--- src/rtl/camlink_frame_source.sv ---
// Camera Link style frame generator: paces a pixel stream into fval/lval/dval framing.
// Blanking intervals are timed with a shared down-counter; line length is counted in handshakes.
module camlink_frame_source #(
  parameter int WIDTH       = 640,
  parameter int HEIGHT      = 512,
  parameter int BPP         = 12,
  parameter int COLORED     = 0,
  parameter int DATA_WIDTH  = COLORED ? 24 : BPP,
  parameter int FV_TO_LV    = 4,
  parameter int LV_BLANK    = 16,
  parameter int FRAME_BLANK = 32
) (
  input  logic                  pix_clk,
  input  logic                  rst,
  input  logic                  enable,
  input  logic                  s_valid,
  input  logic [DATA_WIDTH-1:0] s_data,
  output logic                  s_ready,
  output logic                  fval,
  output logic                  lval,
  output logic                  dval,
  output logic [DATA_WIDTH-1:0] pix_data,
  output logic                  frame_done,
  output logic [15:0]           frame_cnt,
  output logic [15:0]           stall_cnt
);

  localparam int PW   = (WIDTH > 1) ? $clog2(WIDTH) : 1;
  localparam int LW   = (HEIGHT > 1) ? $clog2(HEIGHT) : 1;
  localparam int TM1  = (FV_TO_LV > LV_BLANK) ? FV_TO_LV : LV_BLANK;
  localparam int TMAX = (TM1 > FRAME_BLANK) ? TM1 : FRAME_BLANK;
  localparam int TW   = (TMAX > 1) ? $clog2(TMAX) : 1;

  localparam logic [PW-1:0] PIX_LAST  = PW'(WIDTH - 1);
  localparam logic [LW-1:0] LINE_LAST = LW'(HEIGHT - 1);
  localparam logic [TW-1:0] T_FSTART  = TW'(FV_TO_LV - 1);
  localparam logic [TW-1:0] T_LBLANK  = TW'(LV_BLANK - 1);
  localparam logic [TW-1:0] T_FEND    = TW'(FRAME_BLANK - 1);

  localparam logic [2:0] ST_IDLE   = 3'd0;
  localparam logic [2:0] ST_FSTART = 3'd1;
  localparam logic [2:0] ST_LINE   = 3'd2;
  localparam logic [2:0] ST_LBLANK = 3'd3;
  localparam logic [2:0] ST_FEND   = 3'd4;

  logic [2:0]            state_q, state_d;
  logic [TW-1:0]         tmr_q, tmr_d;
  logic [PW-1:0]         pix_q, pix_d;
  logic [LW-1:0]         line_q, line_d;
  logic                  fval_q, fval_d;
  logic                  lval_q, lval_d;
  logic                  dval_q, dval_d;
  logic [DATA_WIDTH-1:0] pix_data_q, pix_data_d;
  logic                  frame_done_q, frame_done_d;
  logic [15:0]           frame_cnt_q, frame_cnt_d;
  logic [15:0]           stall_cnt_q, stall_cnt_d;
  logic                  in_line, hs, last_pix, last_line;

  assign in_line   = (state_q == ST_LINE);
  assign hs        = in_line && s_valid;
  assign last_pix  = (pix_q == PIX_LAST);
  assign last_line = (line_q == LINE_LAST);

  always_comb begin
    state_d      = state_q;
    tmr_d        = tmr_q;
    pix_d        = pix_q;
    line_d       = line_q;
    fval_d       = (state_q == ST_FSTART) || in_line || (state_q == ST_LBLANK);
    lval_d       = in_line;
    dval_d       = hs;
    pix_data_d   = hs ? s_data : pix_data_q;
    frame_done_d = hs && last_pix && last_line;
    frame_cnt_d  = frame_cnt_q;
    stall_cnt_d  = stall_cnt_q;

    if (frame_done_d) frame_cnt_d = frame_cnt_q + 16'd1;
    if (in_line && !s_valid && (stall_cnt_q != 16'hFFFF)) stall_cnt_d = stall_cnt_q + 16'd1;

    case (state_q)
      ST_IDLE: begin
        if (enable) begin
          state_d = ST_FSTART;
          tmr_d   = T_FSTART;
        end
      end
      ST_FSTART: begin
        pix_d  = '0;
        line_d = '0;
        if (tmr_q == '0) state_d = ST_LINE;
        else             tmr_d   = tmr_q - 1'b1;
      end
      ST_LINE: begin
        if (hs) begin
          if (last_pix) begin
            pix_d = '0;
            if (last_line) begin
              line_d  = '0;
              state_d = ST_FEND;
              tmr_d   = T_FEND;
            end else begin
              line_d  = line_q + 1'b1;
              state_d = ST_LBLANK;
              tmr_d   = T_LBLANK;
            end
          end else begin
            pix_d = pix_q + 1'b1;
          end
        end
      end
      ST_LBLANK: begin
        if (tmr_q == '0) state_d = ST_LINE;
        else             tmr_d   = tmr_q - 1'b1;
      end
      ST_FEND: begin
        // enable only matters here and in IDLE, so a dropped enable never cuts a frame short
        if (tmr_q == '0) begin
          if (enable) begin
            state_d = ST_FSTART;
            tmr_d   = T_FSTART;
          end else begin
            state_d = ST_IDLE;
          end
        end else begin
          tmr_d = tmr_q - 1'b1;
        end
      end
      default: state_d = ST_IDLE;
    endcase
  end

  always_ff @(posedge pix_clk or posedge rst) begin
    if (rst) begin
      state_q      <= ST_IDLE;
      tmr_q        <= '0;
      pix_q        <= '0;
      line_q       <= '0;
      fval_q       <= 1'b0;
      lval_q       <= 1'b0;
      dval_q       <= 1'b0;
      pix_data_q   <= '0;
      frame_done_q <= 1'b0;
      frame_cnt_q  <= '0;
      stall_cnt_q  <= '0;
    end else begin
      state_q      <= state_d;
      tmr_q        <= tmr_d;
      pix_q        <= pix_d;
      line_q       <= line_d;
      fval_q       <= fval_d;
      lval_q       <= lval_d;
      dval_q       <= dval_d;
      pix_data_q   <= pix_data_d;
      frame_done_q <= frame_done_d;
      frame_cnt_q  <= frame_cnt_d;
      stall_cnt_q  <= stall_cnt_d;
    end
  end

  assign s_ready    = in_line;
  assign fval       = fval_q;
  assign lval       = lval_q;
  assign dval       = dval_q;
  assign pix_data   = pix_data_q;
  assign frame_done = frame_done_q;
  assign frame_cnt  = frame_cnt_q;
  assign stall_cnt  = stall_cnt_q;

endmodule
--- config.mk ---
export PLATFORM = asap7
export DESIGN_NAME = camlink_frame_source
export DESIGN_NICKNAME = d
export VERILOG_FILES = /design/src/rtl/camlink_frame_source.sv
export SDC_FILE = /design/constraint.sdc
export NUM_CORES = 1
export LEC_CHECK = 0
export ABC_AREA = 1
export ABC_CLOCK_PERIOD_IN_PS = 1001
export BUFFER_PORTS_ARGS = -buffer_cell BUFx2_ASAP7_75t_R
export CAP_MARGIN = 15
export CORE_MARGIN = 2
export CORE_UTILIZATION = 59
export CORNER = WC
export DETAILED_ROUTE_END_ITERATION = 10
export PLACE_DENSITY = 0.88
export SYNTH_ARGS = -nofsm -noshare
export SYNTH_HDL_FRONTEND = slang
export SYNTH_SLANG_ARGS = --single-unit
export TNS_END_PERCENT = 10
--- constraint.sdc ---
# times in ps, capacitances in fF
create_clock -name pix_clk -period 1001 [get_ports pix_clk]
set_input_delay 50.05 -clock pix_clk [delete_from_list [all_inputs] [get_ports pix_clk]]
set_output_delay 50.05 -clock pix_clk [all_outputs]
set_load 0.5 [all_outputs]
; Word-level counts from Yosys, hierarchy flattened
; Index checks and enable logic that the tools add are counted.
[totals]
register_bits = 75
inputBits = 16
output_inout_bits = 49
word_cells = 68
[op_classes]
add_sub_neg = 5
eq_ne = 13
muxes = 22
n_reduce_logical = 17
[op_table]
columns = operator, n
row1 = 16-bit by 1-bit adder with 16-bit output (second input constant), 2
row2 = 5-bit 2-to-1 mux, 6
row3 = 9-bit 2-to-1 mux, 3
row4 = 10-bit 2-to-1 mux, 2
row5 = 10-bit case mux with 2 select lines, 1
row6 = 5-bit case mux with 4 select lines, 1
row7 = 3-bit 2-to-1 mux, 6
row8 = 9-bit case mux with 2 select lines, 1
row9 = 16-bit != test (second input constant), 1
row10 = 3-bit case mux with 4 select lines, 1
row11 = 10-bit by 1-bit adder with 10-bit output (second input constant), 1
row12 = 10-bit equality test (second input constant), 1
row13 = 9-bit by 1-bit adder with 9-bit output (second input constant), 1
row14 = 9-bit equality test (second input constant), 1
row15 = 2-bit != test (second input constant), 4
row16 = 3-bit by 2-bit equality test with 1-bit output (second input constant), 2
row17 = 1-bit logical AND, 5
row18 = 5-bit logical NOT, 1
row19 = 5-bit AND reduction, 1
row20 = 5-bit by 1-bit subtractor with 5-bit output (second input constant), 1
row21 = 2-bit by 1-bit != test with 1-bit output (second input constant), 2
row22 = 4-bit AND reduction, 1
row23 = 4-bit nonzero test, 1
row24 = 3-bit by 1-bit equality test with 1-bit output (second input constant), 1
row25 = other kinds (9), 10

; Longest topological paths before layout
; Gate-level depths: netlist (run 1).
[logic_depth]
depth_word = 5
depth_mapped = 11
mapped_depth_nobuf = 8

; Worst setup path after synthesis (run 1)
; Ideal clock, no wire load.
[synth_timing]
kind = register to register
from = register state_q[2]
to = register line_q[8]
setup_ps = 36.7
arrival_time_ps = 434.8
t_required_ps = 964.3
slack_ps = 529.5
path_stages_with_launch = 12
path_buffers = 3
synth_period_minus_slack_ps = 471.5
cell_sequence = DFFASRHQNx1 BUFx6f INVx4 NOR2x2 NAND2x1 OAI21x1 INVx2 AO21x1 BUFx6f BUFx12f NAND2x2 OAI21x1
[synth_via]
elab_chain_len = 4
elab_cells_between_ends = 8
classes_between = 4 x eq/ne / 1 x mux / 3 x reduce/logical
[synth_lines]
columns = element, line_no
row1 = "start, declared", 46  ; logic [2:0] state_q, state_d;
row2 = "start signal, assigned", 146  ; state_q <= state_d;
row3 = 3-bit by 2-bit equality test with 1-bit output, "59, 80"
row4 = 1-bit logical AND, 60  ; assign hs = in_line && s_valid;
row5 = 2-bit != test (no line), n/a
row6 = 3-bit AND reduction (no line), n/a
row7 = "end signal, assigned", 149  ; line_q <= line_d;
row8 = "end, declared", 49  ; logic [LW-1:0] line_q, line_d;
; Parallel ways exist; a longest one is shown, timed or not.
; A chain may end at the register's enable or synchronous reset.

; Worst setup path after layout (run 1)
[layout_timing]
from = register state_q[2]
to = register frame_cnt_q[13] (netlist: frame_cnt[13])
[layout_via]
elab_chain_len = 4
[layout_lines]
columns = element, line_no
row1 = 3-bit by 2-bit equality test with 1-bit output, 59  ; assign in_line = (state_q == ST_LINE);
row2 = 1-bit logical AND, 60
row3 = 1-bit logical AND (2 in a row), 73  ; frame_done_d = hs && last_pix && last_line;
row4 = "end signal, assigned", 155  ; frame_cnt_q <= frame_cnt_d;
row5 = "end, declared", 55  ; logic [15:0] frame_cnt_q, frame_cnt_d;
; No other way between the ends.

==> results of run 1 <==
-- placed cells by master, fill, tap and decap left out --
master | synthesis | routed
OR2x2 | 3 | 3
OAI21x1 | 59 | 59
AND2x4 | 1 | 1
INVx6 | 0 | 2
AND2x2 | 14 | 14
NAND3x1 | 14 | 14
OR3x1 | 3 | 3
INVx3 | 0 | 3
OA21x2 | 5 | 5
XOR2x2 | 29 | 29
INVx4 | 1 | 4
NAND2x2 | 5 | 5
AND4x1 | 2 | 2
XNOR2x2 | 1 | 1
NOR2x1 | 85 | 85
TIEHIx1 | 1 | 75
DFFASRHQNx1 | 75 | 75
AO32x1 | 1 | 1
NAND2x1 | 51 | 51
INVx2 | 5 | 5
AND3x1 | 12 | 12
AO21x1 | 29 | 29
AOI221x1 | 1 | 1
NOR2x2 | 3 | 3
INVx1 | 85 | 84
AOI21x1 | 22 | 22
BUFx4 | 0 | 9
BUFx2 | 5 | 80
NOR3x1 | 4 | 4
-- cells by family after synthesis --
kind of cell | after synthesis | synth area share
other | 1 | 0.0006206
AND/OR/NAND/NOR | 197 | 0.2710
buffers and inverters | 100 | 0.07489
flip-flops | 75 | 0.4034
XOR/XNOR | 30 | 0.06827
AO/OA/AOI/OAI | 117 | 0.1818
-- metrics by stage --
| stage | worst slack, ps | power, mW | cell area (um^2) |
|---|---|---|---|
| after floorplan | 529.5 | 0.2165 | 73.72 |
| after global routing | 328.2 | 0.2938 | 82.23 |
| after CTS | 355.5 | 0.2829 | 82.09 |
| after global placement | 373.8 | 0.2369 | 79.65 |
| final | 359.1 | 0.2814 | 82.23 |
| after detailed placement | 364.0 | 0.2398 | 79.65 |
-- how the worst max path moves through the flow --
| stage | start | end | cells past startpoint |
|---|---|---|---|
| after CTS | state_q[2]$_DFFE_PP0P_ | frame_cnt[13]$_DFFE_PP0P_ | 7 |
| after global placement | state_q[2]$_DFFE_PP0P_ | frame_cnt[10]$_DFFE_PP0P_ | 7 |
| after floorplan | state_q[2]$_DFFE_PP0P_ | line_q[8]$_DFFE_PP0P_ | 11 |
| final | state_q[2]$_DFFE_PP0P_ | frame_cnt[13]$_DFFE_PP0P_ | 7 |
| after detailed placement | state_q[2]$_DFFE_PP0P_ | frame_cnt[10]$_DFFE_PP0P_ | 7 |
| after global routing | state_q[2]$_DFFE_PP0P_ | frame_cnt[13]$_DFFE_PP0P_ | 7 |
-- power by group through the flow --
stage,clock network [mW],logic [mW],registers [mW]
after floorplan,0,0.121,0.0954
after global placement,0,0.140,0.0968
after detailed placement,0,0.142,0.0973
after CTS,0.0436,0.144,0.0957
after global routing,0.0459,0.151,0.0968
final,0.0431,0.143,0.0956
-- registers in the layout, summed over array words and instances, names as in the netlist --
| name | count |
|---|---|
| frame_done | 1 |
| dval | 1 |
| stall_cnt | 16 |
| tmr_q | 5 |
| state_q | 3 |
| fval | 1 |
| pix_q | 10 |
| pix_data | 12 |
| frame_cnt | 16 |
| lval | 1 |
| line_q | 9 |
-- synthesized netlist by cell type (all sizes together) --
master / count
AOI21: 22
NOR3: 4
BUF: 9
XNOR2: 1
AOI221: 1
AND3: 12
AO32: 1
OA21: 5
OR3: 3
DFFASRHQN: 75
INV: 91
OR2: 3
NAND3: 14
XOR2: 29
OAI21: 59
NAND2: 56
AO21: 29
NOR2: 88
AND4: 2
AND2: 15
TIEHI: 1
-- final cells by class --
| cell class | count | area, um^2 |
|---|---|---|
| sequential | 75 | 28.43 |
| clock buffer | 9 | 0.9185 |
| clock inverter | 7 | 0.6415 |
| inverter | 91 | 4.126 |
| timing repair buffer | 80 | 5.832 |
| tie | 75 | 3.281 |
| fill | 591 | 32.06 |
| multi-input combinational | 344 | 36.73 |
| tap | 78 | 2.274 |
-- tightest hold or removal path: stages --
cell and delay, ps:
BUFx2 23, BUFx2 26, AO21x1 30
-- metal layers --
layer | vias up | wire (um) | track usage
M1 | 1857 | - | -
M2 | 2651 | 459 | 0.1511
M3 | 226 | 653 | 0.1425
M4 | 51 | 110 | 0.02955
M5 | 0 | 35 | 0.01973
M6 | 0 | 0 | 0
M7 | - | 0 | 0
-- repair_timing --
action / CTS / global route
gates resized for setup: 0 / 0
hold buffers: 12 / 2
endpoints found under the hold margin: 12 / 2
==> out/metrics.yaml, run 1 <==
outcome:
  status: "complete, no violations"
timing:
  setup_violations: 0
  worstMarginPinSlew_ps: 248.0
  fin_crit_ps: 641.9
  rsz0062_at_grt: "false"
  finalSetupTns_ps: 0
  maxSlewViolCount: 0
  fmax_mhz: 1558
  timing.hold.ws_ps: 5.678
  fin_skew_ps: 6.761
  slew_headroom: 0.2249
  period_share: 0.6412
  hold_violations: 0
hold_path:
  whs_path_depth: 3
  hold_end: "pix_data[0]$_DFFE_PP0P_"
  min_from: "s_data[0]"
  hold_path.class: "primary input to flop"
global_routing:
  globalRouteOverflowTotal: 0
  grt_max_degree: 53
  grt_util_all_layers: 0.07031
  grt_pass1_vias: 4488
  grt_pass1_wl_um: 2123
synth:
  yosys.area.top_type_share: 0.4034
  ys_seq_area_frac: 0.4034
  synth_top_area_cell: "DFFASRHQNx1"
  syn_inst: 520
  ys_ff_latch: 75
  ys_warn_count: 1
  synth_area_um2: 70.48
  synth.area.top_cells: "DFFASRHQNx1, NOR2x1, OAI21x1, XOR2x2, NAND2x1"
  yosysUniqueCellTypes: 28
  synth.avg_cell_area_um2: 0.1355
finish:
  area_delta_synth_final_pct: 16.67
  layoutNonFillerInstCount: 759
  fin_nets: 692
  utilization: 0.7195
  diodes: 0
  drive_gt1_frac: 0.2408
power:
  p_comb_frac: 0.507
  switching_share: 0.4446
  power.density_mw_per_mm2: 3422
  p_leak_nw: 805.7
  power.share.clock: 0.153
  p_seq_frac: 0.340
  power.internal_mw: 0.1555
  net-switching-power_mw: 0.1251
  vdd_ir_drop_max_v: 0.002192
clock_tree:
  cts_tree: "built"
  htreeDepth: 3
  postCtsSetupBuffers: 0
  cts_buffers: 9
  cts_sinks: 75
  cts_buffer_depth: 2
  clk_latency_ps: 95
  cts_root_buf: "BUFx4"
  path_clk_slew_ps: 39
route:
  first_iter_violations: 84
  vias: 4785
  wirelength_um: 1259
  wl_per_cell_um: 1.659
  ant_nets: 0
  viasPerCell: 6.304
  drtPass1Iterations: 3
  drc: 0
floorplan:
  start_util: 0.6167
  pin_count: 65
  dieHeight_um: 14.93
  core-area_um2: 114.3
  rows: 39
  die_area_um2: 222.9
  die_w_um: 14.93
flow_run:
  drv_cap: 0
worst_setup_path:
  cp_num_buf_inv: 1
  crit_chain: "AND2x4 > NAND2x2 > NOR2x2 > NAND2x2 > NOR2x2 > INVx2 > OAI21x1"
  end_kind: "flop"
  start_kind: "flop"
  rr_startpoint: "state_q[2]$_DFFE_PP0P_"
  r2r_end: "frame_cnt[13]$_DFFE_PP0P_"
  slowest_stage: "DFFASRHQNx1"
  worstPathArrival_ps: 729
  critPathKind: "flop to flop"
  r2r_cells: 7
  crit_path_max_incr_delay_ps: 152
  timing.reg2reg.setup_slack_ps: 359
  critPathMaxFanout: 31
  cpLargestDelayFamily: "simple AND/OR/NAND/NOR gates"
  crit_required_ps: 1088
placed_design:
  hpwl_um: 951.8
  dpl.cell_count: 729
  portBuffers: 64
  gp_congestion: 0.5544
Note: power is estimated with default switching activity, not from simulation.
==> run 2, diff against run 1 <==
--- a/config.mk
+++ b/config.mk
@@ -6,14 +6,14 @@
 export NUM_CORES = 1
 export LEC_CHECK = 0
 export ABC_AREA = 1
-export ABC_CLOCK_PERIOD_IN_PS = 1001
+export ABC_CLOCK_PERIOD_IN_PS = 570
 export BUFFER_PORTS_ARGS = -buffer_cell BUFx2_ASAP7_75t_R
 export CAP_MARGIN = 15
 export CORE_MARGIN = 2
-export CORE_UTILIZATION = 59
+export CORE_UTILIZATION = 54
 export CORNER = WC
 export DETAILED_ROUTE_END_ITERATION = 10
-export PLACE_DENSITY = 0.88
+export PLACE_DENSITY = 0.85
 export SYNTH_ARGS = -nofsm -noshare
 export SYNTH_HDL_FRONTEND = slang
 export SYNTH_SLANG_ARGS = --single-unit
==> constraint.sdc (replaced) <==
# times in ps, capacitances in fF
create_clock -name pix_clk -period 570 [get_ports pix_clk]
set_input_delay 28.5 -clock pix_clk [delete_from_list [all_inputs] [get_ports pix_clk]]
set_output_delay 28.5 -clock pix_clk [all_outputs]
set_load 0.5 [all_outputs]
==> out/metrics.yaml, run 2 (same netlist as run 1, synthesis figures left out) <==
finish:
  fin_nets: 711
  drive_gt1_frac: 0.2614
  layout_commonest_cell: "BUFx2"
  seqCellArea_um2: 28.43
  layoutNonFillerInstCount: 782
  fillers: 628
  diodes: 0
  area_delta_synth_final_pct: 18.80
  layout_common_cells: "BUFx2, NOR2x1, INVx1, DFFASRHQNx1, TIEHIx1"
  multi_input_area_um2: 36.73
placed_design:
  gp_congestion: 0.5462
  portBuffers: 64
  dpl.cell_count: 740
  hpwl_um: 980.5
worst_setup_path:
  cp_num_buf_inv: 1
  critPathMaxFanout: 16
  timing.reg2reg.setup_slack_ps: 73
  slowest_stage: "DFFASRHQNx1"
  end_kind: "flop"
  start_kind: "flop"
  worstPathArrival_ps: 555
  crit_required_ps: 628
  crit_chain: "NOR2x1 > NAND2x1 > NOR2x1 > NAND2x2 > NOR2x2 > INVx2 > OAI21x1"
  critical_path.most_common_cell: "NOR2x1"
  rr_startpoint: "pix_q[1]$_DFFE_PP0P_"
  crit_path_max_incr_delay_ps: 109
  critPathKind: "flop to flop"
  r2r_cells: 7
  r2r_end: "frame_cnt[12]$_DFFE_PP0P_"
  cpLargestDelayFamily: "simple AND/OR/NAND/NOR gates"
timing:
  fin_crit_ps: 496.6
  setup_violations: 0
  maxSlewViolCount: 0
  fmax_mhz: 2014
  finalSetupTns_ps: 0
  hold_violations: 0
  period_share: 0.8712
  fin_skew_ps: 6.383
  rsz0062_at_grt: "false"
  slew_headroom: 0.4463
  worstMarginPinSlew_ps: 177.2
flow_run:
  drv_cap: 0
clock_tree:
  cts_tree: "built"
  cts_sinks: 75
  cts_resized: 0
  cts_root_buf: "BUFx4"
  cts_buffers: 9
  htreeDepth: 3
  clk_latency_ps: 94
  cts_buffer_depth: 2
  path_clk_slew_ps: 38
floorplan:
  rows: 41
  pin_count: 65
  die_w_um: 15.42
  core-area_um2: 125.5
  die_area_um2: 237.9
  dieHeight_um: 15.42
  start_util: 0.5614
route:
  drc: 0
  ant_nets: 0
  wirelength_um: 1313
  wl_m2_um: 466
  wl_per_cell_um: 1.679
  first_iter_violations: 124
  wl_m3_um: 677
  vias: 4806
  drtPass1Iterations: 4
  viasPerCell: 6.146
  dr_wl_m4_um: 138
power:
  power.density_mw_per_mm2: 5916
  vdd_ir_drop_max_v: 0.001949
  p_leak_nw: 828.5
hold_path:
  whs_path_depth: 5
  min_from: "enable"
  hold_path.class: "primary input to flop"
  hold_end: "tmr_q[2]$_DFFE_PP0P_"
global_routing:
  grt_pass1_wl_um: 2188
  globalRouteOverflowTotal: 0
  grt_pass1_vias: 4599
  grt_util_all_layers: 0.06848
  grt_max_degree: 41
outcome:
  status: "complete, no violations"
[run 2: cell types whose count changed in the layout (fill, tap and decap cells not counted), sizes merged]
cell  before  now
BUF       89  109
INV       98   97
[run 2: worst register-to-register path: stages (launching register included)]
cell and delay, ps:
DFFASRHQNx1 109, NOR2x1 47, NAND2x1 43, NOR2x1 54, NAND2x2 33, NOR2x2 71
INVx2 69, OAI21x1 36
[run 2: worst max-delay path by stage]
stage                           start                         to  cells past startpoint
2_1_floorplan  state_q[2]$_DFFE_PP0P_      line_q[8]$_DFFE_PP0P_                     11
3_3_place_gp   state_q[2]$_DFFE_PP0P_       pix_q[9]$_DFFE_PP0P_                      9
3_5_place_dp    line_q[0]$_DFFE_PP0P_  frame_cnt[12]$_DFFE_PP0P_                      7
4_1_cts          pix_q[1]$_DFFE_PP0P_  frame_cnt[12]$_DFFE_PP0P_                      7
5_1_grt          pix_q[1]$_DFFE_PP0P_  frame_cnt[14]$_DFFE_PP0P_                      7
6_report         pix_q[1]$_DFFE_PP0P_  frame_cnt[12]$_DFFE_PP0P_                      7
[run 2: through the flow]
| step | hold slack [ps] | cell area, um^2 | worst slack [ps] | util | total power [mW] |
|---|---|---|---|---|---|
| global placement | 64.54 | 80.35 | 93.07 | 0.6401 | 0.4191 |
| detailed placement | 65.00 | 80.35 | 84.45 | 0.6401 | 0.4239 |
| floorplan | 39.10 | 73.72 | 98.49 | - | 0.3797 |
| global route | 2.984 | 83.73 | 54.58 | 0.6670 | 0.5184 |
| CTS | 2.330 | 83.73 | 72.55 | 0.6670 | 0.4976 |
| finish | 4.851 | 83.73 | 73.40 | 0.6670 | 0.4954 |
[run 2: power by group]
group	switching (mW)	leakage [nW]	internal, mW
registers	0.0262	165	0.141
logic	0.148	640	0.107
clock network	0.0450	23.6	0.0275
total	0.219	829	0.276
[run 2: layout make-up]
| type | instances | area share |
|---|---|---|
| Multi-Input combinational cell | 344 | 0.4386 |
| Inverter | 91 | 0.04928 |
| Tap cell | 82 | 0.02856 |
| Tie cell | 75 | 0.03918 |
| Clock inverter | 6 | 0.005920 |
| Clock buffer | 10 | 0.01184 |
| Sequential cell | 75 | 0.3395 |
| Timing Repair Buffer | 99 | 0.08706 |
[run 2: layer usage]
metal  GRT usage  up-vias  share of wire
M1             -     1895              -
M2        0.1419     2609           0.35
M3        0.1430      262           0.52
M4       0.03041       40           0.11
M5       0.01797        0          0.024
M6             0        0              0
M7             0        -              0
[run 2: what timing repair did]
item / 4_1_cts / 5_1_grt
hold buffers: 26 / 0
setup buffers: 0 / 0
endpoints found under the hold margin: 47 / 0
==> run 3, diff against run 2 <==
--- a/config.mk
+++ b/config.mk
@@ -9,8 +9,10 @@
 export ABC_CLOCK_PERIOD_IN_PS = 570
 export BUFFER_PORTS_ARGS = -buffer_cell BUFx2_ASAP7_75t_R
 export CAP_MARGIN = 15
+export CELL_PAD_IN_SITES_DETAIL_PLACEMENT = 0
+export CELL_PAD_IN_SITES_GLOBAL_PLACEMENT = 1
 export CORE_MARGIN = 2
-export CORE_UTILIZATION = 54
+export CORE_UTILIZATION = 43
 export CORNER = WC
 export DETAILED_ROUTE_END_ITERATION = 10
 export PLACE_DENSITY = 0.85
==> out/metrics.yaml, run 3 (same netlist as run 1, synthesis figures left out) <==
outcome:
  status: "complete, no violations"
power:
  net-switching-power_mw: 0.2157
  switching_share: 0.4317
  p_seq_frac: 0.335
  p_comb_frac: 0.509
  power.share.clock: 0.156
  p_leak_nw: 830.8
  vdd_ir_drop_max_v: 0.002209
  power.density_mw_per_mm2: 5944
  power.internal_mw: 0.2832
timing:
  rsz0062_at_grt: "false"
  fin_crit_ps: 495.2
  fmax_mhz: 2020
  worstMarginPinSlew_ps: 267.7
  maxSlewViolCount: 0
  hold_violations: 0
  slew_headroom: 0.1633
  fin_skew_ps: 7.033
  setup_violations: 0
  period_share: 0.8687
  timing.hold.ws_ps: 5.463
  finalSetupTns_ps: 0
finish:
  drive_gt1_frac: 0.2604
  diodes: 0
  area_delta_synth_final_pct: 19.30
  layout_commonest_cell: "BUFx2"
  utilization: 0.5312
  layoutNonFillerInstCount: 791
  fillers: 851
  layout_common_cells: "BUFx2, NOR2x1, INVx1, DFFASRHQNx1, TIEHIx1"
  fin_nets: 711
clock_tree:
  cts_buffers: 9
  cts_sinks: 75
  cts_tree: "built"
  clk_latency_ps: 94
  cts_buffer_depth: 2
  htreeDepth: 3
  cts_root_buf: "BUFx4"
  path_clk_slew_ps: 37
  cts_resized: 0
worst_setup_path:
  crit_required_ps: 628
  timing.reg2reg.setup_slack_ps: 75
  start_kind: "flop"
  crit_chain: "INVx4 > NOR2x2 > NAND2x1 > OAI21x1 > INVx2 > AO21x1 > BUFx3 > NAND2x1 > OAI21x1"
  crit_path_max_incr_delay_ps: 123
  critPathMaxFanout: 19
  worstPathArrival_ps: 553
  end_kind: "flop"
  critPathKind: "flop to flop"
  slowest_stage: "DFFASRHQNx1"
placed_design:
  gp_congestion: 0.5452
  hpwl_um: 975.1
  dpl.cell_count: 751
  portBuffers: 64
global_routing:
  top_usage_layer: "M2"
  grt_max_degree: 55
  globalRouteOverflowTotal: 0
  grt_use_m3: 0.1177
  grt_pass1_vias: 4594
  grt_pass1_wl_um: 2193
  grt_use_m2: 0.1240
  grt_util_all_layers: 0.05834
  grt_util_m4: 0.02594
route:
  drtPass1Iterations: 3
  wl_per_cell_um: 1.656
  vias: 4777
  wirelength_um: 1310
  drc: 0
  first_iter_violations: 104
  viasPerCell: 6.039
  ant_nets: 0
flow_run:
  drv_cap: 0
floorplan:
  die_area_um2: 282.3
  core-area_um2: 158.3
  dieHeight_um: 16.80
  die_w_um: 16.80
  start_util: 0.4453
  rows: 46
  pin_count: 65
hold_path:
  hold_path.class: "primary input to flop"
-- run 3: cell types whose count changed in the layout (fill, tap and decap cells not counted) --
cell | previous run | this run
BUFx5 | 1 | 0
BUFx8 | 0 | 1
INVx4 | 5 | 1
BUFx10 | 0 | 1
INVx3 | 3 | 5
-- run 3: per-layer routing --
layer | vias up | wire [um]
M1 | 1894 | -
M2 | 2668 | 513
M3 | 180 | 647
M4 | 35 | 119
M5 | 0 | 29
M6 | 0 | 0
M7 | - | 0
-- run 3: repair_timing --
item | in CTS | in global routing
hold buffers | 25 | 0
hold endpoints to repair | 35 | 0
setup buffers | 0 | 0
-- run 3: cell type report --
type	count	area, um^2	area share
clock buffers	11	1.298	0.01543
flip-flops and latches	75	28.43	0.3381
repair buffers	99	7.246	0.08618
tie cells	75	3.281	0.03902
clock inverters	4	0.2916	0.003468
multi-input cells	344	36.73	0.4368
well taps	92	2.683	0.03191
inverters	91	4.126	0.04907
-- run 3: power by group through the flow --
stage | clock [mW] | combinational, mW | sequential (mW)
6_report | 0.0781 | 0.254 | 0.167
5_1_grt | 0.0833 | 0.271 | 0.170
4_1_cts | 0.0793 | 0.257 | 0.168
3_5_place_dp | 0 | 0.254 | 0.170
3_3_place_gp | 0 | 0.251 | 0.170
2_1_floorplan | 0 | 0.212 | 0.167
-- run 3: worst max-delay path, delay by kind of cell (launching register included) --
kind            cells  cell delay, ps
buf+inv             3             127
simple gates        3             124
flops               1             123
compound gates      3              80
-- run 3: worst paths after layout --
path,startpoint,cells after the start,endpoint
worst max-delay path,state_q[2]$_DFFE_PP0P_,9,line_q[6]$_DFFE_PP0P_
worst min-delay path,enable,5,tmr_q[2]$_DFFE_PP0P_
worst min register to register,frame_cnt[2]$_DFFE_PP0P_,1,frame_cnt[2]$_DFFE_PP0P_
max in group asynchronous,rst,4,stall_cnt[6]$_DFFE_PP0P_
min in group asynchronous,rst,3,line_q[2]$_DFFE_PP0P_
worst max register to register,state_q[2]$_DFFE_PP0P_,9,line_q[6]$_DFFE_PP0P_
-- run 3: through the flow --
stage	total power, mW	cell area (um^2)	setup WS [ps]
floorplan	0.3797	73.72	98.49
global placement	0.4212	80.67	94.97
detailed placement	0.4242	80.67	83.57
CTS	0.5039	84.08	77.72
global route	0.5245	84.08	53.53
finish	0.4998	84.08	74.84
